Note: the PDK is modified. The flow below ran on IHP SG13G2 with a modified .lib file, in which the cells' delays, pin capacitances and power were randomly rescaled. The results are therefore not those of the original IHP SG13G2. The other PDK files (.lef, .gds, wire RC) are unchanged.

[src/rtl/div_result_bcd.sv]
// div_result_bcd: converts a 4-bit quotient/remainder pair into two-digit BCD
// using a sequential double-dabble (four shift steps per channel) with a
// valid/ready handshake on both sides.
// Optional build macro: DIV_RESULT_BCD_SEG_EN adds registered active-low
// seven-segment encodings (bit order gfedcba) of the four digits.
module div_result_bcd (
  input  logic       clk,
  input  logic       rst,
  input  logic       in_valid,
  output logic       in_ready,
  input  logic [3:0] quotient,
  input  logic [3:0] remainder,
  output logic       out_valid,
  input  logic       out_ready,
  output logic [3:0] q_tens,
  output logic [3:0] q_ones,
  output logic [3:0] r_tens,
  output logic [3:0] r_ones,
`ifdef DIV_RESULT_BCD_SEG_EN
  output logic [6:0] seg_q_tens,
  output logic [6:0] seg_q_ones,
  output logic [6:0] seg_r_tens,
  output logic [6:0] seg_r_ones,
`endif
  output logic       busy
);

  typedef enum logic [1:0] {
    IDLE  = 2'd0,
    SHIFT = 2'd1,
    HOLD  = 2'd2
  } state_t;

  state_t state_q;

  // Channel 0 carries the quotient, channel 1 the remainder.
  logic [1:0][3:0] bin_q;
  logic [1:0][7:0] acc_q;
  logic [1:0][3:0] bin_d;
  logic [1:0][7:0] acc_d;
  logic [1:0]      cnt_q;
  // Set once the step counter has wrapped 3->0, i.e. all four steps are done;
  // the following edge moves the accumulators into the digit registers.
  logic            wrap_q;

  // One double-dabble step per channel: correct the ones digit, then shift.
  // With a 4-bit source the tens digit never exceeds 1, so it needs no
  // correction of its own.
  for (genvar gi = 0; gi < 2; gi++) begin : g_dabble
    logic [3:0]  ones_adj;
    logic [11:0] shifted;
    assign ones_adj   = (acc_q[gi][3:0] >= 4'd5) ? (acc_q[gi][3:0] + 4'd3)
                                                 : acc_q[gi][3:0];
    assign shifted    = {acc_q[gi][6:4], ones_adj, bin_q[gi], 1'b0};
    assign acc_d[gi]  = shifted[11:4];
    assign bin_d[gi]  = shifted[3:0];
  end

  // Handshake flags decoded straight from state.
  assign in_ready = (state_q == IDLE);
  assign busy     = (state_q != IDLE);

`ifdef DIV_RESULT_BCD_SEG_EN
  // Active-low gfedcba pattern for one BCD digit; non-decimal codes blank.
  function automatic logic [6:0] seg7(input logic [3:0] digit);
    logic [6:0] pattern;
    case (digit)
      4'd0:    pattern = 7'h40;
      4'd1:    pattern = 7'h79;
      4'd2:    pattern = 7'h24;
      4'd3:    pattern = 7'h30;
      4'd4:    pattern = 7'h19;
      4'd5:    pattern = 7'h12;
      4'd6:    pattern = 7'h02;
      4'd7:    pattern = 7'h78;
      4'd8:    pattern = 7'h00;
      4'd9:    pattern = 7'h10;
      default: pattern = 7'h7F;
    endcase
    return pattern;
  endfunction
`endif

  // Control FSM with datapath registers and registered result outputs.
  always_ff @(posedge clk or posedge rst) begin
    if (rst) begin
      state_q    <= IDLE;
      bin_q      <= '0;
      acc_q      <= '0;
      cnt_q      <= '0;
      wrap_q     <= 1'b0;
      out_valid  <= 1'b0;
      q_tens     <= '0;
      q_ones     <= '0;
      r_tens     <= '0;
      r_ones     <= '0;
`ifdef DIV_RESULT_BCD_SEG_EN
      seg_q_tens <= 7'h40;
      seg_q_ones <= 7'h40;
      seg_r_tens <= 7'h40;
      seg_r_ones <= 7'h40;
`endif
    end else begin
      case (state_q)
        IDLE: begin
          if (in_valid) begin
            bin_q   <= {remainder, quotient};
            acc_q   <= '0;
            cnt_q   <= '0;
            wrap_q  <= 1'b0;
            state_q <= SHIFT;
          end
        end
        SHIFT: begin
          if (wrap_q) begin
            // Conversion complete: publish digits and wait for the consumer.
            q_tens     <= acc_q[0][7:4];
            q_ones     <= acc_q[0][3:0];
            r_tens     <= acc_q[1][7:4];
            r_ones     <= acc_q[1][3:0];
`ifdef DIV_RESULT_BCD_SEG_EN
            seg_q_tens <= seg7(acc_q[0][7:4]);
            seg_q_ones <= seg7(acc_q[0][3:0]);
            seg_r_tens <= seg7(acc_q[1][7:4]);
            seg_r_ones <= seg7(acc_q[1][3:0]);
`endif
            out_valid  <= 1'b1;
            wrap_q     <= 1'b0;
            state_q    <= HOLD;
          end else begin
            acc_q  <= acc_d;
            bin_q  <= bin_d;
            cnt_q  <= cnt_q + 2'd1;
            wrap_q <= (cnt_q == 2'd3);
          end
        end
        HOLD: begin
          // in_valid is ignored here; the next pair waits for IDLE.
          if (out_ready) begin
            out_valid <= 1'b0;
            state_q   <= IDLE;
          end
        end
        default: begin
          state_q <= IDLE;
        end
      endcase
    end
  end

endmodule

[config.mk]
export PLATFORM = ihp-sg13g2
export DESIGN_NAME = div_result_bcd
export DESIGN_NICKNAME = d
export VERILOG_FILES = /design/src/rtl/div_result_bcd.sv
export SDC_FILE = /design/constraint.sdc
export NUM_CORES = 1
export LEC_CHECK = 0
export BUFFER_PORTS_ARGS = -buffer_cell sg13g2_buf_4
export CAP_MARGIN = 30
export CORE_UTILIZATION = 53
export CTS_CLUSTER_SIZE = 7
export DETAILED_ROUTE_END_ITERATION = 6
export HOLD_SLACK_MARGIN = 0.1
export LIB_FILES = /design/modified/sg13g2_stdcell_typ_1p20V_25C.lib
export MAX_ROUTING_LAYER = Metal4
export PLACE_DENSITY = 0.77
export SETUP_SLACK_MARGIN = 0.05
export SYNTH_ARGS = -nofsm -noshare
export SYNTH_HDL_FRONTEND = slang
export SYNTH_SLANG_ARGS = --single-unit
[constraint.sdc]
create_clock -name clk -period 3.49 [get_ports clk]
set_input_delay 0.1745 -clock clk [delete_from_list [all_inputs] [get_ports clk]]
set_output_delay 0.1745 -clock clk [all_outputs]
set_load 0.01 [all_outputs]
[ihp-sg13g2_excerpts/config.mk]
# From ihp-sg13g2/config.mk (excerpt)
# A value set with ?= is a default, which the design's own settings replace.
export DONT_USE_CELLS += \
sg13g2_lgcp_1 \
sg13g2_sighold \
sg13g2_slgcp_1 \
sg13g2_dfrbp_2
export CORE_MARGIN ?= 17.5
export PLACE_DENSITY ?= 0.65
export MIN_ROUTING_LAYER    ?= Metal2
export MAX_ROUTING_LAYER    ?= Metal5
[ihp-sg13g2_excerpts/tech.lef]
# From ihp-sg13g2/lef/sg13g2_tech.lef (excerpt)
LAYER Metal2
  TYPE ROUTING ;
  DIRECTION VERTICAL ;
  PITCH 0.48 ;
  WIDTH 0.20 ;
END Metal2
LAYER Metal3
  TYPE ROUTING ;
  DIRECTION HORIZONTAL ;
  PITCH 0.42 ;
  WIDTH 0.20 ;
END Metal3
LAYER Metal4
  TYPE ROUTING ;
  DIRECTION VERTICAL ;
  PITCH 0.48 ;
  WIDTH 0.20 ;
END Metal4
LAYER Metal5
  TYPE ROUTING ;
  DIRECTION HORIZONTAL ;
  PITCH 0.42 ;
  WIDTH 0.20 ;
END Metal5
# From ihp-sg13g2/lef/sg13g2_stdcell.lef (excerpt)
SITE CoreSite
  CLASS CORE ;
  SIZE 0.48 BY 3.78 ;
END CoreSite
[ihp-sg13g2_excerpts/setRC.tcl]
# From ihp-sg13g2/setRC.tcl (excerpt)
# Resistance in kohm and capacitance in pF, per um of wire. Final timing uses extracted values instead.
set_layer_rc -layer Metal2 -resistance 2.53519E-03 -capacitance 1.69121E-04
set_layer_rc -layer Metal3 -resistance 1.54329E-03 -capacitance 1.82832E-04
set_layer_rc -layer Metal4 -resistance 6.31424E-04 -capacitance 1.66454E-04
set_layer_rc -layer Metal5 -resistance 6.84051E-04 -capacitance 8.57431E-05
set_wire_rc -signal -resistance 2.07259E-03 -capacitance 1.73072E-04
set_wire_rc -clock -resistance 2.48603E-03 -capacitance 1.44812E-04
[ihp-sg13g2_excerpts/modified/cells.lib]
/* modified .lib (not the original values) */
/* Excerpt of the modified library that the flow read. It holds, for a selection of cell families,
   the type with the most total area after synthesis of the first run. Some cells of the worst setup
   path after layout of the first run are included. Some of that path's arcs have their delay table,
   with only the index points near the path's slews and loads. Where several tables fit an arc's
   edges, the slowest sets its delay; tables that set no delay on this path are left out. Further
   tables are examples, with their first few index points only. Everything else is left out. */
/* /design/modified/sg13g2_stdcell_typ_1p20V_25C.lib (modified) */
library (sg13g2_stdcell_typ_1p20V_25C) {
  delay_model : table_lookup;
  capacitive_load_unit (1,pf);
  leakage_power_unit : "1pW";
  time_unit : "1ns";
  voltage_unit : "1V";
  nom_voltage : 1.2;
  power_lut_template (POWER_7x7ds1) {
    variable_1 : input_transition_time;
    variable_2 : total_output_net_capacitance;
  }
  lu_table_template (TIMING_DELAY_7x7ds1) {
    variable_1 : input_net_transition;
    variable_2 : total_output_net_capacitance;
  }
  power_lut_template (passive_POWER_7x1ds1) {
    variable_1 : input_transition_time;
  }
  cell (sg13g2_a22oi_1) {
    area : 10.8486;
    cell_leakage_power : 261.066;
    pin (Y) {
      direction : "output";
      function : "!((A1*A2)+(B1*B2))";
      max_capacitance : 0.3;
      timing () {
        related_pin : "A1";
        timing_sense : negative_unate;
        timing_type : combinational;
        cell_rise (TIMING_DELAY_7x7ds1) {
          index_1 ("0.0186, 0.0966, 0.174");
          index_2 ("0.001, 0.0234, 0.039");
          values ( \
            "0.0383935, 0.13174, 0.195776", \
            "0.0582399, 0.155388, 0.219688", \
            "0.0700419, 0.175071, 0.239947" \
          );
        }
      }
    }
    pin (A1) {
      direction : "input";
      capacitance : 0.0033519;
    }
    pin (A2) {
      direction : "input";
      capacitance : 0.00334335;
    }
    pin (B1) {
      direction : "input";
      capacitance : 0.0032809;
    }
    pin (B2) {
      direction : "input";
      capacitance : 0.00325662;
    }
  }
  cell (sg13g2_buf_1) {
    area : 7.2576;
    pin (X) {
      direction : "output";
      function : "A";
      max_capacitance : 0.3;
      timing () {
        related_pin : "A";
        timing_sense : positive_unate;
        timing_type : combinational;
        cell_fall (TIMING_DELAY_7x7ds1) {
          index_1 ("0.0186, 0.0966, 0.174, 0.3294");
          index_2 ("0.0234, 0.039, 0.0648");
          values ( \
            "0.0852339, 0.112791, 0.158133", \
            "0.112287, 0.139897, 0.185275", \
            "0.129137, 0.156832, 0.202331", \
            "0.153725, 0.181346, 0.226895" \
          );
        }
      }
    }
    pin (A) {
      direction : "input";
      capacitance : 0.00201442;
    }
  }
  cell (sg13g2_buf_8) {
    area : 23.5872;
    cell_leakage_power : 1246.84;
    pin (X) {
      direction : "output";
      function : "A";
      max_capacitance : 2.4;
    }
    pin (A) {
      direction : "input";
      capacitance : 0.00762354;
    }
  }
  cell (sg13g2_dfrbpq_1) {
    area : 48.9888;
    cell_leakage_power : 500.306;
    pin (Q) {
      direction : "output";
      function : "IQ";
      max_capacitance : 0.3;
      timing () {
        related_pin : "CLK";
        timing_sense : non_unate;
        timing_type : rising_edge;
        cell_rise (TIMING_DELAY_7x7ds1) {
          index_1 ("0.0186, 0.0966, 0.174");
          index_2 ("0.001, 0.0234, 0.039");
          values ( \
            "0.132865, 0.188323, 0.225141", \
            "0.164801, 0.220747, 0.257664", \
            "0.186619, 0.242462, 0.27937" \
          );
        }
      }
    }
    pin (CLK) {
      direction : "input";
      capacitance : 0.00304665;
      internal_power () {
        rise_power (passive_POWER_7x1ds1) {
          index_1 ("0.0186, 0.0966");
          values ( \
            "0.00961072, 0.00927463" \
          );
        }
      }
    }
    pin (D) {
      direction : "input";
      capacitance : 0.00156158;
    }
    pin (RESET_B) {
      direction : "input";
      capacitance : 0.00559533;
    }
    ff (IQ,IQN) {
      clear : "RESET_B'";
      clocked_on : "CLK";
      next_state : "D";
    }
  }
  cell (sg13g2_inv_1) {
    area : 5.4432;
    cell_leakage_power : 90.7246;
    pin (Y) {
      direction : "output";
      function : "!(A)";
      max_capacitance : 0.3;
      timing () {
        related_pin : "A";
        timing_sense : negative_unate;
        timing_type : combinational;
        cell_rise (TIMING_DELAY_7x7ds1) {
          index_1 ("0.0186, 0.0966");
          index_2 ("0.001, 0.0234, 0.039");
          values ( \
            "0.0226212, 0.0933866, 0.140951", \
            "0.0438167, 0.140117, 0.189576" \
          );
        }
      }
    }
    pin (A) {
      direction : "input";
      capacitance : 0.00286745;
    }
  }
  cell (sg13g2_mux2_1) {
    area : 18.144;
    cell_leakage_power : 379.362;
    pin (X) {
      direction : "output";
      function : "(!S*A0)+(S*A1)";
      max_capacitance : 0.3;
      internal_power () {
        related_pin : "S";
        rise_power (POWER_7x7ds1) {
          index_1 ("0.0186, 0.0966");
          index_2 ("0.001, 0.0234, 0.039");
          values ( \
            "0.0056276, 0.00586357, 0.00588062", \
            "0.00557097, 0.00579497, 0.00583118" \
          );
        }
      }
    }
    pin (A0) {
      direction : "input";
      capacitance : 0.00280836;
    }
    pin (A1) {
      direction : "input";
      capacitance : 0.00291346;
    }
    pin (S) {
      direction : "input";
      capacitance : 0.00510081;
    }
  }
  cell (sg13g2_mux2_2) {
    area : 19.9584;
    pin (X) {
      direction : "output";
      function : "(!S*A0)+(S*A1)";
      max_capacitance : 0.6;
      timing () {
        related_pin : "S";
        timing_sense : positive_unate;
        timing_type : combinational;
        when : "(!A0 * A1)";
        cell_fall (TIMING_DELAY_7x7ds1) {
          index_1 ("0.0966, 0.174, 0.3294");
          index_2 ("0.001, 0.0468");
          values ( \
            "0.155957, 0.232328", \
            "0.179433, 0.256824", \
            "0.21695, 0.297583" \
          );
        }
      }
    }
    pin (A0) {
      direction : "input";
      capacitance : 0.0027998;
    }
    pin (A1) {
      direction : "input";
      capacitance : 0.00290402;
    }
    pin (S) {
      direction : "input";
      capacitance : 0.0050926;
    }
  }
  cell (sg13g2_nand2_1) {
    area : 7.2576;
    cell_leakage_power : 108.869;
    pin (Y) {
      direction : "output";
      function : "!(A*B)";
      max_capacitance : 0.3;
    }
    pin (A) {
      direction : "input";
      capacitance : 0.00317452;
    }
    pin (B) {
      direction : "input";
      capacitance : 0.00327593;
    }
  }
  cell (sg13g2_nand2_2) {
    area : 10.8864;
    pin (Y) {
      direction : "output";
      function : "!(A*B)";
      max_capacitance : 0.6;
      timing () {
        related_pin : "B";
        timing_sense : negative_unate;
        timing_type : combinational;
        cell_fall (TIMING_DELAY_7x7ds1) {
          index_1 ("0.0186, 0.0966");
          index_2 ("0.001, 0.0468");
          values ( \
            "0.0332044, 0.131853", \
            "0.0567819, 0.168451" \
          );
        }
      }
    }
    pin (A) {
      direction : "input";
      capacitance : 0.00615078;
    }
    pin (B) {
      direction : "input";
      capacitance : 0.00628444;
    }
  }
  cell (sg13g2_nor2_1) {
    area : 7.2576;
    cell_leakage_power : 77.9481;
    pin (Y) {
      direction : "output";
      function : "!(A+B)";
      max_capacitance : 0.3;
    }
    pin (A) {
      direction : "input";
      capacitance : 0.00322312;
    }
    pin (B) {
      direction : "input";
      capacitance : 0.0030942;
    }
  }
  cell (sg13g2_nor2b_2) {
    area : 12.7008;
    pin (Y) {
      direction : "output";
      function : "!(A+!B_N)";
      max_capacitance : 0.6;
      timing () {
        related_pin : "B_N";
        timing_sense : positive_unate;
        timing_type : combinational;
        cell_rise (TIMING_DELAY_7x7ds1) {
          index_1 ("0.0186, 0.0966, 0.174, 0.3294");
          index_2 ("0.001, 0.0468");
          values ( \
            "0.0620603, 0.169046", \
            "0.0921014, 0.19918", \
            "0.112046, 0.219751", \
            "0.141328, 0.250296" \
          );
        }
      }
    }
    pin (A) {
      direction : "input";
      capacitance : 0.00601195;
    }
    pin (B_N) {
      direction : "input";
      capacitance : 0.0028413;
    }
  }
  cell (sg13g2_o21ai_1) {
    area : 9.072;
    cell_leakage_power : 127.906;
    pin (Y) {
      direction : "output";
      function : "!((A1+A2)*B1)";
      max_capacitance : 0.3;
      timing () {
        related_pin : "A1";
        timing_sense : negative_unate;
        timing_type : combinational;
        cell_rise (TIMING_DELAY_7x7ds1) {
          index_1 ("0.0186, 0.0966, 0.174");
          index_2 ("0.001, 0.0234, 0.039");
          values ( \
            "0.078873, 0.26388, 0.390561", \
            "0.112511, 0.302118, 0.429133", \
            "0.134383, 0.334843, 0.462323" \
          );
        }
      }
      internal_power () {
        related_pin : "B1";
        rise_power (POWER_7x7ds1) {
          index_1 ("0.0186, 0.0966");
          index_2 ("0.001, 0.0234");
          values ( \
            "0.00146722, 0.00191215", \
            "0.00133435, 0.00170767" \
          );
        }
      }
    }
    pin (A1) {
      direction : "input";
      capacitance : 0.00276467;
    }
    pin (A2) {
      direction : "input";
      capacitance : 0.00273929;
    }
    pin (B1) {
      direction : "input";
      capacitance : 0.0026319;
    }
  }
  cell (sg13g2_xnor2_1) {
    area : 14.5152;
    cell_leakage_power : 214.244;
    pin (Y) {
      direction : "output";
      function : "!(A^B)";
      max_capacitance : 0.3;
      timing () {
        related_pin : "A";
        timing_sense : non_unate;
        timing_type : combinational;
        cell_rise (TIMING_DELAY_7x7ds1) {
          index_1 ("0.0186, 0.0966, 0.174");
          index_2 ("0.001, 0.0234, 0.039");
          values ( \
            "0.0685391, 0.234883, 0.348197", \
            "0.103242, 0.275415, 0.389188", \
            "0.124799, 0.310422, 0.425178" \
          );
        }
      }
    }
    pin (A) {
      direction : "input";
      capacitance : 0.0047223;
    }
    pin (B) {
      direction : "input";
      capacitance : 0.00427418;
    }
  }
}
# results with the modified .lib
### After elaboration in Yosys (flattened, before gate mapping)

Cells that the tools add are included.
W data, S select, Z words.

| cells by class | value |
|---|---|
| equal/unequal tests | 7 |
| $add $sub $neg | 3 |
| reduce and logical (&&, ||, !) cells | 9 |
| divide/modulo/power cells | 0 |
| $mul | 0 |
| shift-type cells | 0 |
| order comparisons | 2 |
| bitwise gates (word level) | 0 |
| multiplexer cells | 21 |

Operator list:

| cell | count |
|---|---|
| $mux W16 | 2 |
| $pmux W16 S2 | 1 |
| $mux W8 | 2 |
| $pmux W8 S2 | 1 |
| $mux W2 | 5 |
| $reduce_and A3 Y1 | 3 |
| $add A4 B2 Y4 const B | 2 |
| $ge A4 B3 Y1 const B | 2 |
| $mux W4 | 2 |
| $ne A2 B2 Y1 const B | 4 |
| $pmux W2 S3 | 1 |
| $reduce_bool A2 Y1 | 3 |
| $eq A2 B2 Y1 const B | 2 |
| $mux W1 | 4 |
| $pmux W1 S2 | 2 |
| $pmux W2 S2 | 1 |
| $reduce_and A2 Y1 | 2 |
| $add A2 B1 Y2 const B | 1 |
| $eq A2 B1 Y1 const B | 1 |
| $logic_not A2 Y1 | 1 |

| word-level totals | value |
|---|---|
| logic and storage cells | 54 |
| bits in registers | 46 |
| bits in writable memories | 0 |
| input bits | 12 |
| bits in latches | 0 |
| memory bits (read-only) | 0 |
| output and inout port bits | 19 |
| memories | 0 |

### Longest topological paths before layout

Gate-level depths: netlist of the first run.

| depth | value |
|---|---|
| depth in word-level cells | 4 |
| gate-level depth with buffers | 7 |
| depth with buffers taken out | 4 |

### Worst setup path after synthesis of the first run

No wires, ideal clock.

| timing | value |
|---|---|
| path kind | register to register |
| from | register state_q[0] |
| to | register q_ones[0] |
| library setup time | 100 ps |
| clock period less this slack | 769 ps |
| path slack | 2,721 ps |
| buffers on the path | 2 |
| arrival | 669 ps |
| stages on the path, launching flop included | 6 |
| required time | 3,390 ps |
| cell sequence | dfrbpq_1 buf_8 nor2b_2 nand2_2 buf_8 mux2_1 |

| on the way | value |
|---|---|
| word-level cells in the longest chain between the ends | 2 |

RTL lines:

| item | line | text |
|---|---|---|
| start: declaration | 34 | `state_t state_q;` |
| start signal: assignment | 87 | `state_q <= IDLE;` |
| start signal: assignment | 111 | `state_q <= SHIFT;` |
| start signal: assignment | 129 | `state_q <= HOLD;` |
| $eq A2 B1 Y1 | 104 | `case (state_q)` |
| $reduce_and A2 Y1 (no line) | - |  |
| end signal: assignment | 118 | `q_ones <= acc_q[0][3:0];` |
| end: declaration | 16 | `output logic [3:0] q_ones,` |

Every way passes these cells.
A chain may end at the register's enable or synchronous reset.

### Worst setup path after layout of the first run

| timing | value |
|---|---|
| from | register state_q[0] |
| to | register r_tens[2] |

| on the way | value |
|---|---|
| word-level cells in the longest chain between the ends | 2 |

RTL lines:

| item | line | text |
|---|---|---|
| $eq A2 B1 Y1 | 104 |  |
| $reduce_and A2 Y1 (no line) | - |  |
| end signal: assignment | 119 | `r_tens <= acc_q[1][7:4];` |
| end: declaration | 17 | `output logic [3:0] r_tens,` |

Every way passes these cells.

### Use of the excerpt's cells after synthesis of the first run

Instances and area:

| cell | count | area of all instances (sq um) |
|---|---|---|
| dfrbpq_1 | 46 | 2,253.5 |
| mux2_1 | 22 | 399.2 |
| mux2_2 | 7 | 139.7 |
| o21ai_1 | 15 | 136.1 |
| a22oi_1 | 12 | 130.2 |
| inv_1 | 19 | 103.4 |
| nand2_1 | 13 | 94.3 |
| nor2_1 | 9 | 65.3 |
| buf_8 | 2 | 47.2 |
| xnor2_1 | 2 | 29.0 |
| nor2b_2 | 1 | 12.7 |
| nand2_2 | 1 | 10.9 |
| other types (8) | 23 | 230.4 |
| all cells | 172 | 3,651.9 |

### Cell delays on the worst setup path of the routed design of the first run

Extracted parasitics: loads include the wires, and delays are computed at the effective capacitance, not at the whole load.

| launch | value |
|---|---|
| path kind | register to register |
| launch clock arrival | 0.1679 ns |

Arcs:

| cell | pins | edge in and out | input wire delay (ns) | slew at the input (ns) | fanout | output load (pF) | arc delay (ns) | output arrival (ns) |
|---|---|---|---|---|---|---|---|---|
| dfrbpq_1 | CLK to Q | rise to rise | 0.0000 | 0.0370 | 8 | 0.0325 | 0.2173 | 0.3852 |
| nor2b_2 | B_N to Y | rise to rise | 0.0001 | 0.1164 | 4 | 0.0199 | 0.1414 | 0.5266 |
| nand2_2 | B to Y | rise to fall | 0.0001 | 0.0825 | 5 | 0.0283 | 0.1174 | 0.6442 |
| buf_1 | A to X | fall to fall | 0.0002 | 0.1104 | 6 | 0.0359 | 0.1371 | 0.7815 |
| buf_1 | A to X | fall to fall | 0.0004 | 0.0925 | 8 | 0.0494 | 0.1563 | 0.9383 |
| mux2_2 | S to X | fall to fall | 0.0005 | 0.1242 | 1 | 0.0051 | 0.1711 | 1.1099 |

| end of the path | value |
|---|---|
| arrival | 1.1100 ns |
| required time | 3.5559 ns |
| path slack | 2.4459 ns |

# results with the modified .lib
==> results of run 1 <==
## cells by family (layout without fill, tap and decap cells)
logic type,Yosys count,in the layout
DFF,46,46
AOI/OAI and AO/OA,36,36
and+or+nand+nor,32,32
muxes,29,29
buffers and inverters,27,74
xor gates and xnor gates,2,2
## flip-flops by register name, summed over array words and instances, names as in the netlist
signal     cells
out_valid      1
acc_q         10
q_tens         4
acc_d          8
bin_d          6
q_ones         4
r_ones         4
wrap_q         1
state_q        2
cnt_q          2
r_tens         4
## worst max path at each step
stage / from / end / depth (start not counted)
6_report: state_q[0]$_DFFE_PP0P_ / r_tens[2]$_DFFE_PP0P_ / 5
5_1_grt: state_q[0]$_DFFE_PP0P_ / r_tens[2]$_DFFE_PP0P_ / 5
4_1_cts: state_q[0]$_DFFE_PP0P_ / r_tens[2]$_DFFE_PP0P_ / 5
3_5_place_dp: state_q[0]$_DFFE_PP0P_ / r_tens[2]$_DFFE_PP0P_ / 5
3_3_place_gp: rst / bin_d[2]$_DFFE_PP0P_ / 5
2_1_floorplan: rst / acc_d[0]$_DFFE_PP0P_ / 1
## cell usage after synthesis, drive strengths merged
library cell / number
dfrbpq: 46
nor4: 2
nand3: 3
a22oi: 12
nand2b: 2
o21ai: 15
nor2: 9
mux2: 29
buf: 8
nand2: 14
inv: 19
a21oi: 7
xnor2: 2
a21o: 2
nor2b: 2
## power breakdown
part           switching, mW  internal, mW  total, mW
clock network          0.114        0.0659      0.180
registers              0.112         0.874      0.986
logic                  0.263         0.199      0.462
## layout make-up
| cell class | instances | area [um2] | share of cell area, % |
|---|---|---|---|
| clock buffer | 11 | 159.7 | 3.769 |
| timing repair buffer | 44 | 537.1 | 12.68 |
| multi-input combinational | 99 | 1183 | 27.92 |
| sequential | 46 | 2253 | 53.19 |
| inverter | 19 | 103.4 | 2.441 |
## worst min-delay path, delay by kind of cell
kind / cells / cell delay [ns]
AO/OA/AOI/OAI: 1 / 0.06
buffers and inverters: 2 / 0.07
## layer usage
layer	track usage (%)	wire length, um	vias up
Metal1	-	-	718
Metal2	16.13	3142	601
Metal3	8.920	2403	16
Metal4	0.2051	106	0
Metal5	-	0	-
## per-stage QoR
step / power (mW) / setup WS [ns] / utilization (%) / std cells
after global routing: 1.739 / 2.359 / 64.65 / 219
after global placement: 1.432 / 2.507 / 62.21 / 208
after CTS: 1.643 / 2.440 / 64.65 / 219
after floorplan: 1.308 / 2.190 / - / 172
final: 1.628 / 2.446 / 64.65 / 219
after detailed placement: 1.462 / 2.453 / 62.21 / 208
==> qor.csv, run 1 <==
metric,value,unit
post-CTS setup buffer count,0,
First DRT Iteration DRCs,102,
sequential area share after synthesis,61.71,%
Ports,31,
share of layout cells above drive strength 1,22.83,%
largest net degree at the start of global routing,9,
pins over their fanout limit,0,
TritonRoute pass-1 iters,4,
max_cap viols,0,
H-tree depth,3,
Synth cell types,20,
main combinational cell family by area after synthesis,multiplexers,
maximum VDD drop,0.004133,V
RSZ-0062 raised after global routing,no,
tapcell count,0,
"Cell Chain, Critical Path",nor2b_2 -> nand2_2 -> buf_1 -> buf_1 -> mux2_2,
CP Max Fanout,8,
Area Overhead vs Synth,16.00,%
post-synthesis xor/xnor area fraction,0.7949,%
Rows,21,
Crit path required time,3.56,ns
Reg-to-Reg End,r_tens[2]$_DFFE_PP0P_,
hold_ws,0.1701,ns
first-pass GRT wire length,9410,um
Critical Path Source Type,flip-flop,
PD cells,384.2,nW/um2
# fillers,319,
Post-Syn Nets,184,
outcome,finished clean,
Num CTS Buffers,9,
CP dominant cell by count,buf_1,
Die H,118.0,um
arrival time at the worst endpoint,1.11,ns
mean routed wirelength per cell,25.81,um
die area,13930,um2
fmax,957.8,MHz
Clock transition at path regs,0.04,ns
vias in the first global route,1468,
Via Count,1335,
core area,6554,um2
GRT overflow,0,
Nets,231,
Yosys top cell by area,dfrbpq_1,
post-synthesis compound-gate area fraction,9.725,%
worst r2r src,state_q[0]$_DFFE_PP0P_,
total wire length,5652,um
Post-Syn Area,3652,um2
Yosys reg bits,46,
Rel. slew slack,91.23,%
multiplexer share of the synthesized area,14.76,%
share of the synthesized area in the top cell type,61.71,%
routability congestion estimate,0.6192,
cells on worst reg2reg path,5,
ANT cells,0,
hold depth,3,
Worst-Skew Late Latency,0.17,ns
final slew viol count,0,
CTS root buf,buf_4,
Clock Path Buffers,2,
# resized after CTS,0,
Worst Skew,0.003432,ns
dpl cell area,4077,um2
GRT Util Overall,8.468,%
port bufs,30,
"setup slack, reg-to-reg",2.45,ns
simple-gate share of the synthesized area,7.105,%
Mapped Cells,172,
initial antenna violation count,0,
hpwl dp,4403,um
fin crit period,1.044,ns
Finished Cell Area,4237,um2
Synth area leaders,"dfrbpq_1 (62%), mux2_1 (11%), mux2_2 (3.8%), o21ai_1 (3.7%), a22oi_1 (3.6%)",
"most common cell after layout, fill and taps aside",dfrbpq_1,
post-route ant nets,0,
# setup viols final,0,
final hold vios,0,
Setup CP Type,flip-flop to flip-flop,
DR DRC count,0,
CTS tree,done,
Hold Crit Class,primary input to flip-flop,
Hold EP,bin_d[1]$_DFFE_PP0P_,
"commonest cells after routing, fill and taps aside","dfrbpq_1 (46), buf_4 (41), mux2_1 (22)",
Initial Utilization,55.73,%
Slew @ Worst Pin,0.2199,ns
Final Cycle Share,29.92,%
die width,118.0,um
CP Buf/Inv Count,2,
hold_sp,quotient[0],
Top Family by Delay on Critical Path,buffers and inverters,
clock sinks,46,
Critical Path Max Stage Delay,0.22,ns
crit path max-delay cell type,dfrbpq_1,
leak pwr,195.3,nW
Via density,6.096,
CTS Hold Buffers Added,0,
Synth Warn #,1,
Crit. End Element,flip-flop,
Final TNS setup,0,ns
Mean Syn Cell Area,21.23,um2
No activity file was read; power rests on OpenSTA's default activity.
==> run 2: changes to the inputs <==
--- a/config.mk
+++ b/config.mk
@@ -5,9 +5,10 @@
 export SDC_FILE = /design/constraint.sdc
 export NUM_CORES = 1
 export LEC_CHECK = 0
+export ABC_AREA = 1
 export BUFFER_PORTS_ARGS = -buffer_cell sg13g2_buf_4
 export CAP_MARGIN = 30
-export CORE_UTILIZATION = 53
+export CORE_UTILIZATION = 50
 export CTS_CLUSTER_SIZE = 7
 export DETAILED_ROUTE_END_ITERATION = 6
 export HOLD_SLACK_MARGIN = 0.1
==> constraint.sdc (replaced) <==
create_clock -name clk -period 0.9 [get_ports clk]
set_input_delay 0.045 -clock clk [delete_from_list [all_inputs] [get_ports clk]]
set_output_delay 0.045 -clock clk [all_outputs]
set_load 0.01 [all_outputs]
# results with the modified .lib
==> qor.csv, run 2 <==
metric,value,unit,change
outcome,finished clean,,unchanged
Post-Syn Area,3603,um2,was 3652 um2
Final Core Density,64.13,%,was 64.65%
clock sinks,46,,unchanged
WL Metal3,2341,um,was 2403 um
first-pass GRT wire length,9216,um,was 9410 um
Hold Crit Class,primary input to asynchronous set/reset pin,,was primary input to flip-flop
DR WL Metal4,127,um,was 106 um
area of the multi-input gates,1092,um2,was 1183 um2
busiest grt layer,Metal2,,unchanged
post-synthesis xor/xnor area fraction,0,%,was 0.7949%
Via Count,1449,,was 1335
fmax,1251,MHz,was 957.8 MHz
hold_ws,0.1279,ns,was 0.1701 ns
Worst-Skew Late Latency,0.17,ns,about the same
GRT Util Overall,8.323,%,was 8.468%
hpwl dp,4232,um,was 4403 um
Synth area leaders,"dfrbpq_1 (63%), a21oi_1 (6.3%), mux2_1 (5.5%), inv_1 (4.8%), nor2_1 (4.0%)",,"was dfrbpq_1 (62%), mux2_1 (11%), mux2_2 (3.8%), o21ai_1 (3.7%), a22oi_1 (3.6%)"
total wire length,5686,um,was 5652 um
Pwr Total,6.493,mW,was 1.628 mW
maximum VDD drop,0.009791,V,was 0.004133 V
most numerous cell in the Yosys netlist,dfrbpq_1,,unchanged
post-CTS setup buffer count,0,,unchanged
"Most flops, register",acc_q,,unchanged
CTS tree,done,,unchanged
Largest register FFs,10,,unchanged
First DRT Iteration DRCs,88,,was 102
Die H,119.9,um,was 118.0 um
Rel. slew slack,92.69,%,was 91.23%
die width,119.9,um,was 118.0 um
Metal2 WL,3217,um,was 3142 um
mean routed wirelength per cell,21.54,um,was 25.81 um
RSZ-0062 raised after global routing,no,,unchanged
FF/Latch Area,2253,um2,unchanged
Synth cell types,19,,was 20
arrival time at the worst endpoint,0.87,ns,was 1.11 ns
post-synthesis compound-gate area fraction,11.72,%,was 9.725%
"commonest cells after routing, fill and taps aside","dfrbpq_1 (46), buf_4 (42), inv_1 (30)",,"was dfrbpq_1 (46), buf_4 (41), mux2_1 (22)"
sequential area share after synthesis,62.55,%,was 61.71%
Num CTS Buffers,9,,unchanged
post-route ant nets,0,,unchanged
"most common cell after layout, fill and taps aside",dfrbpq_1,,unchanged
pins over their fanout limit,0,,unchanged
max_cap viols,0,,unchanged
Yosys reg bits,46,,unchanged
Final Cycle Share,88.83,%,was 29.92%
Crit path required time,0.97,ns,was 3.56 ns
fin crit period,0.7995,ns,was 1.044 ns
Worst Skew,0.002232,ns,was 0.003432 ns
GR Util Metal3,8.607,%,was 8.920%
leak pwr,214.0,nW,was 195.3 nW
core area,7025,um2,was 6554 um2
Slew @ Worst Pin,0.1833,ns,was 0.2199 ns
simple-gate share of the synthesized area,12.94,%,was 7.105%
port bufs,30,,unchanged
Nets,276,,was 231
initial antenna violation count,0,,unchanged
synth cell count leaders,"dfrbpq_1 (46), inv_1 (32), a21oi_1 (25), nor2_1 (20), nor2b_1 (14)",,"was dfrbpq_1 (46), mux2_1 (22), inv_1 (19), o21ai_1 (15), nand2_1 (13)"
CTS root buf,buf_4,,unchanged
# fillers,355,,was 319
Setup CP Type,flip-flop to flip-flop,,unchanged
Yosys top cell by area,dfrbpq_1,,unchanged
Post-Syn Nets,210,,was 184
tapcell count,0,,unchanged
final slew viol count,0,,unchanged
"setup slack, reg-to-reg",0.10,ns,was 2.45 ns
DR DRC count,0,,unchanged
Ports,31,,unchanged
Clock transition at path regs,0.04,ns,about the same
GRT overflow,0,,unchanged
Final TNS setup,0,ns,unchanged
Crit. End Element,flip-flop,,unchanged
main combinational cell family by area after synthesis,simple AND/OR/NAND/NOR gates,,was multiplexers
PD cells,1441,nW/um2,was 384.2 nW/um2
Area Overhead vs Synth,25.03,%,was 16.00%
Mapped Cells,198,,was 172
share of layout cells above drive strength 1,23.11,%,was 22.83%
TritonRoute pass-1 iters,4,,unchanged
Clock Path Buffers,2,,unchanged
H-tree depth,3,,unchanged
CP Max Fanout,8,,unchanged
Via density,5.489,,was 6.096
Main synth FF type,dfrbpq_1,,unchanged
die area,14370,um2,was 13930 um2
final hold vios,0,,unchanged
Synth Warn #,1,,unchanged
# setup viols final,0,,unchanged
largest net degree at the start of global routing,9,,unchanged
Metal4 usage,0,%,was 0.2051%
multiplexer share of the synthesized area,5.540,%,was 14.76%
ANT cells,0,,unchanged
Mean Syn Cell Area,18.20,um2,was 21.23 um2
Rows,22,,was 21
Critical Path Source Type,flip-flop,,unchanged
share of the synthesized area in the top cell type,62.55,%,was 61.71%
GRT Metal2 Usage,16.27,%,was 16.13%
routability congestion estimate,0.5580,,was 0.6192
vias in the first global route,1506,,was 1468
Initial Utilization,51.29,%,was 55.73%
## run 2: changes by cell type after synthesis, sizes merged, moves of 3 or more
cell / before / now
nor2b: 2 / 14
mux2: 29 / 11
a21oi: 7 / 25
nand2: 14 / 11
o21ai: 15 / 6
nor2: 9 / 22
buf: 8 / 5
inv: 19 / 36
and2: 0 / 6
## run 2: timing repair
action                                  in CTS  in global routing
endpoints found under the hold margin        9                  0
gates resized for setup                      0                  5
endpoints found under the setup margin       0                 16
hold buffers                                 9                  0
## run 2: worst paths after layout
kind | cells after the start | to | start
max in group asynchronous | 3 | bin_d[6]$_DFFE_PP0P_ | rst
setup / recovery | 6 | q_tens[2]$_DFFE_PP0P_ | state_q[0]$_DFFE_PP0P_
hold / removal | 2 | acc_d[15]$_DFFE_PP0P_ | rst
hold reg to reg | 2 | bin_d[2]$_DFFE_PP0P_ | bin_d[2]$_DFFE_PP0P_
setup reg to reg | 6 | q_tens[2]$_DFFE_PP0P_ | state_q[0]$_DFFE_PP0P_
min in group clk | 5 | bin_d[5]$_DFFE_PP0P_ | in_valid
## run 2: layout make-up
cell class / instances / share of cell area, %
clock buffers: 11 / 3.544
inverters: 36 / 4.752
flip-flops and latches: 46 / 50.02
repair buffers: 60 / 17.44
multi-input cells: 111 / 24.24
## run 2: routing by layer
layer,up-vias,share of wire [%]
Metal5,-,0
Metal4,0,2.2
Metal3,21,41
Metal2,613,57
Metal1,815,-
## run 2: cells by family after synthesis
kind of cell,after synthesis
compound gates,44
buf+inv,41
flops,46
mux,11
simple gates,56
## run 2: critical path, stage by stage (launching register included)
cell	delay [ns]
dfrbpq_1	0.18
inv_4	0.04
nor2_2	0.06
nand2_2	0.06
buf_2	0.12
buf_2	0.10
mux2_1	0.13
## run 2: through the flow
stage / cells / area (um2) / worst slack, ns
3_5_place_dp: 244 / 4188 / 0.06819
4_1_cts: 264 / 4494 / 0.05956
2_1_floorplan: 198 / 3605 / 0.1218
3_3_place_gp: 244 / 4188 / 0.1091
5_1_grt: 264 / 4505 / 0.05260
6_report: 264 / 4505 / 0.1005
## run 2: where the power goes
part,internal [mW],switching [mW]
Sequential,3.44,0.323
Combinational,0.796,1.24
Clock,0.255,0.432
Total,4.49,2.00
==> run 3: changes to the inputs <==
--- a/config.mk
+++ b/config.mk
@@ -8,6 +8,7 @@
 export ABC_AREA = 1
 export BUFFER_PORTS_ARGS = -buffer_cell sg13g2_buf_4
 export CAP_MARGIN = 30
+export CORE_ASPECT_RATIO = 0.9
 export CORE_UTILIZATION = 50
 export CTS_CLUSTER_SIZE = 7
 export DETAILED_ROUTE_END_ITERATION = 6
# results with the modified .lib
==> qor.csv, run 3 (synthesized netlist as in run 2, its figures left out) <==
metric,value,unit,change
final slew viol count,0,,unchanged
GRT overflow,0,,unchanged
"Cell Chain, Critical Path",inv_4 -> nor2_2 -> nand2_2 -> nand2_2 -> buf_4 -> buf_1 -> a22oi_1 -> inv_1,,was inv_4 -> nor2_2 -> nand2_2 -> buf_2 -> buf_2 -> mux2_1
CTS root buf,buf_4,,unchanged
Slew @ Worst Pin,0.1902,ns,was 0.1833 ns
Clock Path Buffers,2,,unchanged
Setup CP Type,flip-flop to flip-flop,,unchanged
maximum VDD drop,0.01642,V,was 0.009791 V
initial antenna violation count,0,,unchanged
max_cap viols,0,,unchanged
routability congestion estimate,0.5813,,was 0.5580
"Most flops, register",acc_q,,unchanged
Via density,5.530,,was 5.489
first-pass GRT wire length,9252,um,was 9216 um
CTS tree,done,,unchanged
Area Overhead vs Synth,25.73,%,was 25.03%
H-tree depth,3,,unchanged
crit path max-delay cell type,dfrbpq_2,,was dfrbpq_1
hold_ws,0.1229,ns,was 0.1279 ns
Critical Path Max Stage Delay,0.17,ns,was 0.18 ns
Crit path required time,0.97,ns,about the same
RSZ-0062 raised after global routing,yes,,was no
Worst-Skew Late Latency,0.17,ns,about the same
Clock transition at path regs,0.04,ns,about the same
Via Count,1482,,was 1449
Worst Skew,0.002684,ns,was 0.002232 ns
final hold vios,0,,unchanged
CP Max Fanout,8,,unchanged
PD cells,1452,nW/um2,was 1441 nW/um2
"most common cell after layout, fill and taps aside",dfrbpq_1,,unchanged
Initial Utilization,53.68,%,was 51.29%
core area,6713,um2,was 7025 um2
First DRT Iteration DRCs,51,,was 88
tapcell count,0,,unchanged
largest net degree at the start of global routing,9,,unchanged
fin crit period,0.7930,ns,was 0.7995 ns
Final Cycle Share,88.11,%,was 88.83%
post-route ant nets,0,,unchanged
leak pwr,194.4,nW,was 214.0 nW
Num CTS Buffers,9,,unchanged
"commonest cells after routing, fill and taps aside","dfrbpq_1 (45), buf_4 (42), inv_1 (31)",,"was dfrbpq_1 (46), buf_4 (42), inv_1 (30)"
# setup viols final,0,,unchanged
Top Family by Delay on Critical Path,buffers and inverters,,unchanged
Rel. slew slack,92.41,%,was 92.69%
fmax,1261,MHz,was 1251 MHz
vias in the first global route,1549,,was 1506
Pwr Total,6.579,mW,was 6.493 mW
ANT cells,0,,unchanged
clock sinks,46,,unchanged
Ports,31,,unchanged
hpwl dp,4338,um,was 4232 um
total wire length,5748,um,was 5686 um
mean routed wirelength per cell,21.45,um,was 21.54 um
Critical Path Source Type,flip-flop,,unchanged
Largest register FFs,10,,unchanged
Rows,20,,was 22
share of layout cells above drive strength 1,22.76,%,was 23.11%
Crit. End Element,flip-flop,,unchanged
die area,14380,um2,was 14370 um2
Die H,115.5,um,was 119.9 um
die width,124.5,um,was 119.9 um
outcome,finished clean,,unchanged
# fillers,326,,was 355
TritonRoute pass-1 iters,4,,unchanged
Nets,280,,was 276
GRT Util Overall,7.971,%,was 8.323%
port bufs,30,,unchanged
DR DRC count,0,,unchanged
Hold Crit Class,primary input to flip-flop,,was primary input to asynchronous set/reset pin
Final TNS setup,0,ns,unchanged
pins over their fanout limit,0,,unchanged
CP dominant cell by count,nand2_2,,was buf_2
CP Buf/Inv Count,4,,was 3
arrival time at the worst endpoint,0.87,ns,about the same
==> run 3: tightest hold or removal path: stages <==
cell	delay, ns
buf_4	0.04
inv_1	0.04
nor2_1	0.04
a22oi_1	0.06
inv_1	0.03
==> run 3: final cells by class <==
class	count	area (um2)	area share, %
timing repair buffer	64	811.0	17.90
clock buffer	11	159.7	3.524
inverter	36	215.9	4.766
multi-input combinational	111	1089	24.03
sequential	46	2255	49.78
==> run 3: final timing paths <==
| kind | startpoint | end | slack, ns | depth (start not counted) |
|---|---|---|---|---|
| setup / recovery | state_q[0]$_DFFE_PP0P_ | acc_q[15]$_DFFE_PP0P_ | 0.11 | 8 |
| hold / removal | in_valid | bin_d[1]$_DFFE_PP0P_ | 0.12 | 5 |
| setup reg to reg | state_q[0]$_DFFE_PP0P_ | acc_q[15]$_DFFE_PP0P_ | 0.11 | 8 |
| hold reg to reg | bin_d[2]$_DFFE_PP0P_ | bin_d[2]$_DFFE_PP0P_ | 0.25 | 2 |
| max in group asynchronous | rst | acc_d[5]$_DFFE_PP0P_ | 0.26 | 5 |
| min in group asynchronous | rst | acc_q[2]$_DFFE_PP0P_ | 0.36 | 3 |
==> run 3: where the power goes <==
group          internal [mW]  switching, mW
Clock                  0.256          0.441
Combinational          0.831           1.29
Sequential              3.45          0.318
Total                   4.53           2.05
==> run 3: timing repair <==
item / 4_1_cts / 5_1_grt
resized for setup: 0 / 6
hold endpoints to repair: 11 / 0
setup buffers: 0 / 2
hold buffers: 10 / 0
setup endpoints to repair: 0 / 35
==> run 3: through the flow <==
| step | setup slack (ns) | area (um2) | utilization (%) | cells |
|---|---|---|---|---|
| 2_1_floorplan | 0.1218 | 3605 | - | 198 |
| 3_3_place_gp | 0.1335 | 4177 | 62.22 | 245 |
| 3_5_place_dp | 0.07145 | 4177 | 62.22 | 245 |
| 4_1_cts | 0.05824 | 4500 | 67.03 | 266 |
| 5_1_grt | 0.03486 | 4531 | 67.49 | 268 |
| 6_report | 0.1070 | 4531 | 67.49 | 268 |
==> run 3: metal layers <==
| layer | wire length [um] | share of wire [%] | GRT usage (%) |
|---|---|---|---|
| Metal5 | 0 | 0 | - |
| Metal4 | 65 | 1.1 | 0 |
| Metal3 | 2454 | 43 | 9.104 |
| Metal2 | 3228 | 56 | 14.46 |
